==> config.mk <==
export PLATFORM = ihp-sg13g2
export DESIGN_NAME = rand_server
export DESIGN_NICKNAME = d
export VERILOG_FILES = /design/src/rtl/rand_server.sv
export SDC_FILE = /design/constraint.sdc
export NUM_CORES = 1
export LEC_CHECK = 0
export BUFFER_PORTS_ARGS = -buffer_cell sg13g2_buf_2
export CELL_PAD_IN_SITES_DETAIL_PLACEMENT = 1
export CELL_PAD_IN_SITES_GLOBAL_PLACEMENT = 1
export CORE_UTILIZATION = 35
export CTS_CLUSTER_DIAMETER = 50
export DETAILED_ROUTE_END_ITERATION = 12
export GPL_TIMING_DRIVEN = 1
export PLACE_DENSITY_LB_ADDON = 0.1
export SETUP_SLACK_MARGIN = 0.1
export SLEW_MARGIN = 20
export SYNTH_ARGS = -nofsm -noshare
export SYNTH_HDL_FRONTEND = slang
export SYNTH_SLANG_ARGS = --single-unit
==> constraint.sdc <==
create_clock -name clk -period 3.1 [get_ports clk]
set_input_delay 0 -clock clk [delete_from_list [all_inputs] [get_ports clk]]
set_output_delay 0 -clock clk [all_outputs]
set_load 0.05 [all_outputs]
==> src/rtl/rand_server.sv <==
// rand_server: one free-running Galois LFSR shared round-robin among requesters,
// each grant returning a value reduced to [0, limit) by bounded rejection sampling.
module rand_server #(
  parameter int N_REQ = 4,
  parameter int LEN = 16,
  parameter logic [LEN-1:0] TAPS = 16'hB400,
  parameter logic [LEN-1:0] SEED = 16'hACE1,
  parameter int OUT_W = 8,
  parameter int MAX_TRY = 4
) (
  input  logic                   clk,
  input  logic                   rst,
  input  logic [N_REQ-1:0]       req,
  input  logic [N_REQ*OUT_W-1:0] limit,
  output logic [N_REQ-1:0]       ack,
  output logic [OUT_W-1:0]       rnd_data,
  output logic                   busy
);
  localparam int IW = $clog2(N_REQ);
  localparam int TW = $clog2(MAX_TRY + 1);
  localparam logic [LEN-1:0] SEED0 = (SEED == '0) ? LEN'(1) : SEED;
  typedef enum logic [1:0] {IDLE, LOAD, DRAW, RESP} state_t;
  state_t state, state_nx;
  logic [LEN-1:0] lfsr;
  logic [IW-1:0] ptr, g, g_nx;
  logic [OUT_W-1:0] lim, mask, mask_nx, v;
  logic [TW-1:0] t;
  logic hit, ok, last;
  int j;
  // Scan downward so the requester closest at/after ptr is the last writer and wins.
  always_comb begin
    g_nx = ptr;
    hit = 1'b0;
    j = 0;
    for (int i = N_REQ - 1; i >= 0; i--) begin
      j = int'(ptr) + i;
      if (j >= N_REQ) j = j - N_REQ;
      if (req[j]) begin
        g_nx = IW'(j);
        hit = 1'b1;
      end
    end
  end
  // Smearing lim-1 rightward gives the smallest 2^k-1 covering it; lim=0 wraps to all ones.
  always_comb begin
    mask_nx = lim - OUT_W'(1);
    for (int i = 1; i < OUT_W; i++) mask_nx = mask_nx | (mask_nx >> i);
  end
  assign v = lfsr[OUT_W-1:0] & mask;
  assign ok = (lim == '0) || (v < lim);
  assign last = t == TW'(MAX_TRY - 1);
  always_comb begin
    state_nx = state;
    unique case (state)
      IDLE: state_nx = hit ? LOAD : IDLE;
      LOAD: state_nx = DRAW;
      DRAW: state_nx = (ok || last) ? RESP : DRAW;
      RESP: state_nx = IDLE;
    endcase
  end
  always_ff @(posedge clk or negedge rst) begin
    if (!rst) begin
      state <= IDLE;
      lfsr <= SEED0;
      ptr <= '0;
      g <= '0;
      lim <= '0;
      mask <= '0;
      t <= '0;
      rnd_data <= '0;
    end else begin
      state <= state_nx;
      lfsr <= {1'b0, lfsr[LEN-1:1]} ^ (lfsr[0] ? TAPS : '0);
      if (state == IDLE && hit) begin
        g <= g_nx;
        lim <= limit[g_nx*OUT_W +: OUT_W];
      end
      if (state == LOAD) begin
        mask <= mask_nx;
        t <= '0;
      end
      if (state == DRAW) begin
        if (ok) rnd_data <= v;
        else if (last) rnd_data <= v - lim;
        else t <= t + TW'(1);
      end
      if (state == RESP) ptr <= (g == IW'(N_REQ - 1)) ? '0 : g + IW'(1);
    end
  end
  assign ack = (state == RESP) ? (N_REQ'(1) << g) : '0;
  assign busy = state != IDLE;
endmodule

After elaboration in Yosys (flattened, before gate mapping):

Cells that the tools add are included.

* $add $sub $neg: 11
* magnitude comparators: 9
* eq/ne operators: 5
* shift-type cells: 2
* multiplexer cells: 36
* bitwise logic cells: 9
* reduce and logical (&&, ||, !) cells: 8

Operators with widths (number)
* $lt A32 B4 Y1 const B: 4
* $mux W32: 4
* $shiftx A32 B6 Y8: 1
* $mux W16: 1
* $mux W8: 2
* $xor A15 B16 Y16: 1
* $mux W1: 14
* $mux W3: 4
* $sub A3 B3 Y4 const B: 3
* $mux W2: 5
* $ge A3 B3 Y1 const B: 3
* $and A8 B8 Y8: 1
* $bmux W1 S2: 4
* $logic_not A8 Y1: 1
* $lt A8 B8 Y1: 1
* $or A8 B1 Y8: 1
* $or A8 B2 Y8: 1
* $or A8 B3 Y8: 1
* $or A8 B4 Y8: 1
* $or A8 B5 Y8: 1
* $or A8 B6 Y8: 1
* $or A8 B7 Y8: 1
* $pmux W2 S4: 1
* $sub A8 B1 Y8 const B: 1
* other kinds (17): 22

* flip-flop bits (word level): 49
* input bits: 38
* output and inout port bits: 13

Logic depth before layout (Yosys ltp):

Gate-level depths: netlist of run 1.

* depth in word-level cells: 12
* gate-level depth with buffers: 10
* depth with buffers taken out: 8

Worst setup path after synthesis of run 1:

OpenSTA, ideal clock, no wires.

* path type: register to register
* from: register lim[1]
* to: register rnd_data[7]
* setup time: 0.129 ns
* data arrival time: 1.278 ns
* data required time: 2.971 ns
* path slack: 1.693 ns
* stages on the path, launching flop included: 10
* buffers on the path: 1
* path through: dfrbpq_1 -> inv_1 -> a221oi_1 -> nand3b_1 -> a21oi_2 -> o21ai_1 -> o21ai_1 -> buf_4 -> nor4_2 -> a22oi_1

* word-level cells in the longest chain between the ends: 4
* elaborated cells between the ends (all ways): 8
* those cells by class: 1 x add/sub; 1 x order compare; 2 x mux; 4 x reduce/logical

Ends and longest elaborated chain
* start: declaration: line 26 `logic [OUT_W-1:0] lim, mask, mask_nx, v;`
* start signal: assignment: line 76 `lim <= limit[g_nx*OUT_W +: OUT_W];`
* $lt A8 B8 Y1 / $logic_not A8 Y1 (equally long branches): line 50 `assign ok = (lim == '0) || (v < lim);`
* $logic_or A1 B1 Y1: line 50
* $reduce_bool A2 Y1 (no line)
* $reduce_and A2 Y1 (no line)
* end signal: assignment: line 83 `if (ok) rnd_data <= v;`
* end signal: assignment: line 84 `else if (last) rnd_data <= v - lim;`
* end: declaration: line 16 `output logic [OUT_W-1:0] rnd_data,`

Several ways; a longest one is shown, not always the timed one. The select of a mux whose other input is x is not followed.
A chain may end at the register's enable or synchronous reset.

Final worst setup path of run 1:

Same ends and word-level chain as after synthesis.

==> flow_metrics.tcl, run 1 <==
set metrics [dict create \
    gp_congestion 0.516 \
    worst-path-stages 9 \
    grt_pass1_wl_um 16300 \
    finalSetupViolations 0 \
    clock_latency_ns 0.23 \
    cts_tree "done" \
    power.density_nw_per_um2 440 \
    ir_drop_mv 7.72 \
    syn_area_per_cell_sq_um 16.3 \
    clock_path_buffers 2 \
    crit_arrival_ns 2.02 \
    p_int_uw 1660 \
    fin_total_pwr_uw 2540 \
    ios 51 \
    grt.total_usage_pct 5.92 \
    syn_nets 350 \
    area_growth_pct 13.1 \
    wl_um 9980 \
    tns_ns 0 \
    yosysSeqAreaShare_pct 47.1 \
    cp-start-kind "flip-flop" \
    cts_sinks 49 \
    combPwrFrac_pct 41.9 \
    min-delay-path-class "in2reg" \
    cp-end-kind "flip-flop" \
    cp_max_fo 7 \
    p_clk_share_pct 10.2 \
    die_h_um 156 \
    drv_slew 0 \
    ctsHtreeMaxLevel 3 \
    drive_gt1_share_pct 17.6 \
    root_buffer "buf_4" \
    grt_start_max_net_pins 9 \
    rsz0062_at_grt "false" \
    status "finished, final reports clean" \
    nets 419 \
    worstSetupPathType "reg2reg" \
    initialDrtViolationCount 111 \
    period_needed_ns 1.91 \
    hold_viol 0 \
    ant_nets 0 \
    n_antenna_cell 0 \
    final_cell_mix "50 x buf_2, 49 x dfrbpq_1, 35 x inv_1" \
    antenna_found_initial 0 \
    crit_required_ns 3.21 \
    first_global_vias 2652 \
    switching_share_pct 34.8 \
    design.core.area_sq_um 14100 \
    slowest_stage "dfrbpq_1" \
    clk_pin_slew_ns 0.05 \
    synth-seq-cells 49 \
    drt-pass1-iter-count 4 \
    fmax_mhz 523 \
    crit_top_cell "o21ai_1" \
    vias 2384 \
    path_buf_inv 2 \
    p_seq_share_pct 47.9 \
    drv_fanout 0 \
    syn_area_sq_um 5100 \
    syn_inst 312 \
    cts_made_buffers 9 \
    slew_headroom_pct 84.9 \
    vias_per_cell 6.18 \
    worst_pin_slew_ns 0.379 \
    start_util_pct 36.3 \
    fillCellCount 1012 \
    numPortBuffers 50 \
    fin_util_pct 41.0 \
    crit_chain "inv_1 > a221oi_1 > nand3b_1 > a21oi_2 > o21ai_1 > o21ai_1 > buf_1 > nor4_2 > a22oi_1" \
    p_leak_uw 0.508 \
    nWellTaps 0 \
    fin_crit_sh_pct 61.7 \
    ctsResizeCount 0 \
    routedWlPerCell_um 25.9 \
    cp_top_family "compound AO/OA/AOI/OAI gates" \
    drv_cap 0 \
    p_sw_uw 882 \
    die_w_um 156 \
    post-route-drc-count 0 \
    finClkSkew_ns 0.00499 \
    hold_depth 3 \
    final_common_cell "buf_2" \
    placementRows 31 \
    ys_types 36 \
    dieArea_sq_um 24200 \
    rr_worst_depth 9 \
    yosys_warnings 1 \
    dp.final_hpwl_um 7910 \
    slowest_delay_ns 0.27 \
    gr-total-overflow 0 \
    cts_setup_buffers 0 \
]
-- layer usage --
metal,part of all wire (%),wire length [um],global-route usage [%],vias to the layer above
Metal1,-,-,-,1277
Metal2,51,5070,13.9,1103
Metal3,49,4900,10.2,4
Metal4,0.11,11,0,0
Metal5,0,0,0,-
-- worst min-delay path: cells and delay by family --
family | cells | cell delay [ns]
simple gates | 1 | 0.07
buf+inv | 1 | 0.08
compound gates | 1 | 0.07
-- cell type report --
type	instances	area, sq um	share of cell area (%)
sequential	49	2400	41.6
inverter	29	160	2.77
clock inverter	7	38.1	0.660
clock buffer	9	131	2.26
timing repair buffer	71	624	10.8
multi-input combinational	221	2420	41.9
-- per-stage QoR --
| step | cells | setup WS, ns | hold WS (ns) | area (sq um) |
|---|---|---|---|---|
| global placement | 368 | 1.31 | 0.196 | 5570 |
| global route | 386 | 0.958 | 0.0301 | 5770 |
| floorplan | 312 | 1.69 | 0.0970 | 5100 |
| detailed placement | 368 | 1.19 | 0.194 | 5570 |
| finish | 386 | 1.19 | 0.0466 | 5770 |
| CTS | 385 | 1.16 | 0.00874 | 5750 |
-- cells by family (layout without fill, tap and decap cells) --
group	Yosys count	in the layout	synth area share, %
AOI/OAI and AO/OA	57	57	11.1
DFF	49	49	47.1
buffers and inverters	42	116	5.55
and+or+nand+nor	139	139	25.1
muxes	14	14	8.11
xor gates and xnor gates	11	11	3.13
-- final timing paths --
kind | start | to | slack, ns
max | lim[1]$_DFFE_PN0P_ | rnd_data[7]$_DFFE_PN0P_ | 1.19
min | req[2] | state[0]$_DFF_PN0_ | 0.05
max reg2reg | lim[1]$_DFFE_PN0P_ | rnd_data[7]$_DFFE_PN0P_ | 1.19
min reg2reg | lfsr[6]$_DFF_PN1_ | lfsr[5]$_DFF_PN1_ | 0.20
max in group asynchronous | rst | lfsr[0]$_DFF_PN1_ | 2.06
min in group asynchronous | rst | g[0]$_DFFE_PN0P_ | 0.35
-- synthesized netlist by cell type, drive strengths merged --
cell type  instances  area [sq um]
inv               29           160
nand3b             4          50.8
a22oi              7          75.9
dfrbpq            49          2400
mux4               8           305
or4                1          14.5
xnor2              6          87.1
or3                1          12.7
a21o               2          25.4
nand2b            10           102
xor2               5          72.6
buf               13           123
nor3              14           142
and3               3          38.1
nand2             32           240
o21ai             30           272
or2                6          54.4
mux2               6           109
nand3             12           109
and2               5          45.4
nor2              26           189
a221oi             4          58.1
nor2b              6          54.4
a21oi             14           132
and4               3          43.5
nand4              9          98.0
nor4               7          87.1
-- power groups by stage --
stage	registers [uW]	logic, uW	clock network, uW
after floorplan	1260	785	0
after global placement	1230	1060	0
after detailed placement	1230	1070	0
after CTS	1220	1070	270
after global routing	1240	1190	295
final	1220	1060	259
-- registers in the layout, summed over array words and instances (netlist names) --
register  flops
ptr           2
g             2
lfsr         16
lim           8
rnd_data      8
t             3
state         2
mask          8
-- timing repair --
item,CTS,global route
endpoints found under the hold margin,3,1
hold buffers,1,1
setup endpoints to repair,0,0
No activity file was read; power rests on OpenSTA's default activity.
==> inputs of run 2 (changes only) <==
==> constraint.sdc (replaced) <==
create_clock -name clk -period 1.6 [get_ports clk]
set_input_delay 0 -clock clk [delete_from_list [all_inputs] [get_ports clk]]
set_output_delay 0 -clock clk [all_outputs]
set_load 0.05 [all_outputs]
==> run 2 against run 1 <==
Effect of this change: die area did not move; highest routed layer unchanged; critical path depth up 1; worst hold slack got worse by 0.020 ns; critical path type unchanged.
==> flow_metrics.tcl, run 2 (synthesized netlist as in run 1, its figures left out) <==
set metrics [dict create \
    area_growth_pct 17.0 \
    crit_arrival_ns 1.52 \
    worstSetupPathType "reg2reg" \
    nets 440 \
    cp_max_fo 5 \
    ant_nets 0 \
    grt_pass1_wl_um 16400 \
    initialDrtViolationCount 75 \
    p_seq_share_pct 47.0 \
    final_common_cell "buf_2" \
    die_h_um 156 \
    design.core.area_sq_um 14100 \
    r2r-start "lfsr[6]$_DFF_PN1_" \
    clk_pin_slew_ns 0.06 \
    fin_total_pwr_uw 5030 \
    crit_required_ns 1.72 \
    fmax_mhz 715 \
    tns_ns 0 \
    gr-total-overflow 0 \
    cts_made_buffers 9 \
    finClkSkew_ns 0.00950 \
    ios 51 \
    grt_start_max_net_pins 9 \
    root_buffer "buf_4" \
    cts_sinks 49 \
    final_cell_mix "56 x buf_2, 45 x dfrbpq_1, 35 x inv_1" \
    period_needed_ns 1.40 \
    clock_latency_ns 0.24 \
    crit_end "t[1]$_DFF_PN0_" \
    status "finished, final reports clean" \
    power.density_nw_per_um2 843 \
    vias 2425 \
    combPwrFrac_pct 43.1 \
    rsz0062_at_grt "true" \
    regMostFlops "lfsr" \
    p_sw_uw 1730 \
    min-delay-path-class "in2reg" \
    worst_pin_slew_ns 0.306 \
    antenna_found_initial 0 \
    dp.final_hpwl_um 8220 \
    ctsHtreeMaxLevel 3 \
    r2r_end "t[1]$_DFF_PN0_" \
    drv_fanout 0 \
    finalSetupViolations 0 \
    p_clk_share_pct 9.9 \
    drv_cap 0 \
    largest_reg_flops 16 \
    slew_headroom_pct 87.8 \
    die_w_um 156 \
    clock_path_buffers 2 \
    cts_tree "done" \
    drt-pass1-iter-count 4 \
    p_leak_uw 0.497 \
    place_area_sq_um 5680 \
    n_antenna_cell 0 \
    grt.total_usage_pct 5.95 \
    cp-startpoint "lfsr[6]$_DFF_PN1_" \
    switching_share_pct 34.4 \
    p_int_uw 3300 \
    routedWlPerCell_um 25.1 \
    vias_per_cell 5.96 \
    post-route-drc-count 0 \
    cp-end-kind "flip-flop" \
    drv_slew 0 \
    dieArea_sq_um 24200 \
    nWellTaps 0 \
    start_util_pct 36.3 \
    hold_viol 0 \
    ir_drop_mv 8.51 \
    cp-start-kind "flip-flop" \
    placementRows 31 \
    rrSetupSlack_ns 0.20 \
    drive_gt1_share_pct 20.9 \
    numPortBuffers 50 \
    wl_um 10200 \
    first_global_vias 2710 \
    stdcell_area_sq_um 5970 \
    rr_worst_depth 10 \
    fin_crit_sh_pct 87.4 \
    gp_congestion 0.516 \
]
-- run 2: cell count changes in the layout (fill, tap and decap cells not counted) --
| cell | previous run | this run |
|---|---|---|
| buf_1 | 19 | 34 |
| buf_2 | 50 | 56 |
| dfrbpq_1 | 49 | 45 |
| dfrbpq_2 | 0 | 4 |
| nor2_1 | 26 | 23 |
| nor2_2 | 0 | 3 |
| nand2b_1 | 8 | 6 |
| nand2b_2 | 2 | 4 |
| buf_4 | 9 | 10 |
| dlygate4sd3_1 | 2 | 1 |
| nor3_1 | 12 | 11 |
| nor3_2 | 2 | 3 |
-- run 2: worst min path at each step --
stage | from | endpoint | cells after the start
finish | req[0] | state[0]$_DFF_PN0_ | 3
global route | req[0] | state[0]$_DFF_PN0_ | 3
CTS | req[0] | state[0]$_DFF_PN0_ | 3
detailed placement | lfsr[9]$_DFF_PN0_ | lfsr[8]$_DFF_PN0_ | 0
global placement | lfsr[9]$_DFF_PN0_ | lfsr[8]$_DFF_PN0_ | 0
floorplan | rst | g[0]$_DFFE_PN0P_ | 0
-- run 2: per-layer routing --
metal / track usage, % / vias to the layer above / routed length [um]
Metal1: - / 1325 / -
Metal2: 14.1 / 1094 / 5270
Metal3: 10.1 / 6 / 4870
Metal4: 0 / 0 / 71
Metal5: 0 / - / 0
-- run 2: per-stage QoR --
step	util, %	setup WS (ns)	std cells	hold slack (ns)
after floorplan	-	0.193	312	0.0970
after global placement	40.4	0.153	383	0.194
after detailed placement	40.4	0.0890	383	0.192
after CTS	41.8	0.119	401	0.0158
after global routing	42.4	0.0600	407	0.0288
final	42.4	0.201	407	0.0270
-- run 2: final cells by class --
cell class / instances / area, sq um
clock inverters: 7 / 38.1
fillers: 1001 / 8090
repair buffers: 92 / 786
inverters: 29 / 160
clock buffers: 9 / 131
flip-flops and latches: 49 / 2410
multi-input cells: 221 / 2450
-- run 2: power groups by stage --
stage	Clock, uW	Combinational (uW)	Sequential [uW]
floorplan	0	1520	2440
global placement	0	2100	2380
detailed placement	0	2130	2390
CTS	523	2150	2360
global route	575	2420	2410
finish	498	2170	2370
-- run 2: what timing repair did --
item / 4_1_cts / 5_1_grt
hold buffers: 1 / 0
endpoints found under the hold margin: 4 / 0
pin swaps: 1 / 4
setup buffers: 1 / 6
resized for setup: 0 / 16
setup endpoints to repair: 2 / 13
-- run 2: critical path, stage by stage (launching register included) --
cell and delay, ns:
dfrbpq_1 0.19, nand2b_2 0.15, nor2_2 0.07, o21ai_1 0.08
a221oi_1 0.17, o21ai_1 0.11, buf_1 0.11, buf_2 0.10
nor3_2 0.11, and3_1 0.15, nor3_1 0.04
==> inputs of run 3 (changes only) <==
--- a/config.mk
+++ b/config.mk
@@ -5,7 +5,7 @@
 export SDC_FILE = /design/constraint.sdc
 export NUM_CORES = 1
 export LEC_CHECK = 0
-export BUFFER_PORTS_ARGS = -buffer_cell sg13g2_buf_2
+export BUFFER_PORTS_ARGS = -buffer_cell sg13g2_buf_1
 export CELL_PAD_IN_SITES_DETAIL_PLACEMENT = 1
 export CELL_PAD_IN_SITES_GLOBAL_PLACEMENT = 1
 export CORE_UTILIZATION = 35
==> run 3 against run 2 <==
Effect of this change: critical path depth stayed put; worst hold slack better by 0.0096 ns; wire length is 0.67% higher; sequential cell count stayed put; combinational power hardly changed; sequential share of layout area is 0.40 points higher.
==> flow_metrics.tcl, run 3 (synthesized netlist as in run 1, its figures left out) <==
set metrics [dict create \
    cts_made_buffers 9 \
    post-route-drc-count 0 \
    drive_gt1_share_pct 9.56 \
    clock_latency_ns 0.23 \
    numPortBuffers 50 \
    fin_crit_sh_pct 87.3 \
    crit_arrival_ns 1.51 \
    clk_pin_slew_ns 0.05 \
    clock_path_buffers 2 \
    grt.total_usage_pct 6.07 \
    dp.final_hpwl_um 8290 \
    drv_fanout 0 \
    cp-start-kind "flip-flop" \
    antenna_found_initial 0 \
    ant_nets 0 \
    finClkSkew_ns 0.00554 \
    start_util_pct 36.3 \
    cp_max_fo 7 \
    grt_pass1_wl_um 16800 \
    ctsHtreeMaxLevel 3 \
    cp-end-kind "flip-flop" \
    rsz0062_at_grt "false" \
    fmax_mhz 716 \
    fin_util_pct 42.0 \
    drt-pass1-iter-count 4 \
    initialDrtViolationCount 88 \
    grt_start_max_net_pins 9 \
    first_global_vias 2730 \
    period_needed_ns 1.40 \
    vias 2442 \
    die_h_um 156 \
    largest_reg_flops 16 \
    design.core.area_sq_um 14100 \
    worst_pin_slew_ns 0.299 \
    n_antenna_cell 0 \
    worstSetupPathType "reg2reg" \
    area_growth_pct 15.8 \
    p_leak_uw 0.498 \
    final_cell_mix "84 x buf_1, 46 x dfrbpq_1, 35 x inv_1" \
    nets 441 \
    finalSetupViolations 0 \
    gr-total-overflow 0 \
    power.density_nw_per_um2 852 \
    regMostFlops "lfsr" \
    tns_ns 0 \
    routedWlPerCell_um 25.2 \
    fillCellCount 1024 \
    slew_headroom_pct 88.1 \
    drv_slew 0 \
    placementRows 31 \
    nWellTaps 0 \
    die_w_um 156 \
    vias_per_cell 5.99 \
    seqCellArea_sq_um 2410 \
    status "finished, final reports clean" \
    hold_viol 0 \
    multi_input_area_sq_um 2470 \
    cts_sinks 49 \
    ios 51 \
    ir_drop_mv 10.0 \
    crit_required_ns 1.71 \
    gp_congestion 0.514 \
    hold_buffers 0 \
    final_common_cell "buf_1" \
    cts_tree "done" \
    root_buffer "buf_4" \
    min-delay-path-class "in2reg" \
    dieArea_sq_um 24200 \
    wl_um 10300 \
    drv_cap 0 \
]
[run 3: metal layers]
metal | vias up | GRT usage [%] | wire, um
Metal5 | - | 0 | 0
Metal4 | 0 | 0 | 102
Metal3 | 28 | 10.2 | 4780
Metal2 | 1090 | 14.5 | 5400
Metal1 | 1324 | - | -
[run 3: worst paths after layout]
| kind | startpoint | end | slack, ns | cells after the start |
|---|---|---|---|---|
| max reg2reg | lim[1]$_DFFE_PN0P_ | t[1]$_DFF_PN0_ | 0.20 | 10 |
| min reg2reg | lfsr[9]$_DFF_PN0_ | lfsr[8]$_DFF_PN0_ | 0.20 | 0 |
| min | req[0] | state[0]$_DFF_PN0_ | 0.04 | 3 |
| max | lim[1]$_DFFE_PN0P_ | t[1]$_DFF_PN0_ | 0.20 | 10 |
| min in group asynchronous | rst | rnd_data[6]$_DFFE_PN0P_ | 0.12 | 1 |
| max in group asynchronous | rst | lim[1]$_DFFE_PN0P_ | 1.05 | 3 |
[run 3: timing repair]
item / 4_1_cts / 5_1_grt
pin swaps: 1 / 3
resized for setup: 1 / 17
setup buffers: 1 / 2
setup endpoints to repair: 2 / 13
[run 3: per-stage QoR]
step | worst slack, ns | std cells | area [sq um] | hold slack, ns | total power, uW
6_report | 0.204 | 408 | 5900 | 0.0366 | 5030
4_1_cts | 0.121 | 406 | 5820 | 0.0221 | 5010
3_3_place_gp | 0.148 | 389 | 5640 | 0.199 | 4450
5_1_grt | 0.0778 | 408 | 5900 | 0.0220 | 5390
3_5_place_dp | 0.0820 | 389 | 5640 | 0.191 | 4490
2_1_floorplan | 0.193 | 312 | 5100 | 0.0970 | 3960
[run 3: cell type report]
class	count	area share [%]
repair buffers	93	11.9
inverters	29	2.70
flip-flops and latches	49	40.7
clock inverters	7	0.645
multi-input cells	221	41.8
clock buffers	9	2.21
[run 3: worst max-delay path, stage by stage (launching register included)]
cell and delay, ns:
dfrbpq_2 0.23, inv_1 0.05, a221oi_1 0.18, nand3b_1 0.12, a21oi_2 0.07, o21ai_1 0.17, buf_1 0.12, buf_2 0.10
nor3_2 0.05, and3_1 0.09, nor3_1 0.08
[run 3: power breakdown]
part / total [uW] / internal (uW) / switching [uW]
logic: 2170 / 920 / 1250
registers: 2360 / 2140 / 228
clock network: 496 / 220 / 275
total: 5030 / 3280 / 1750
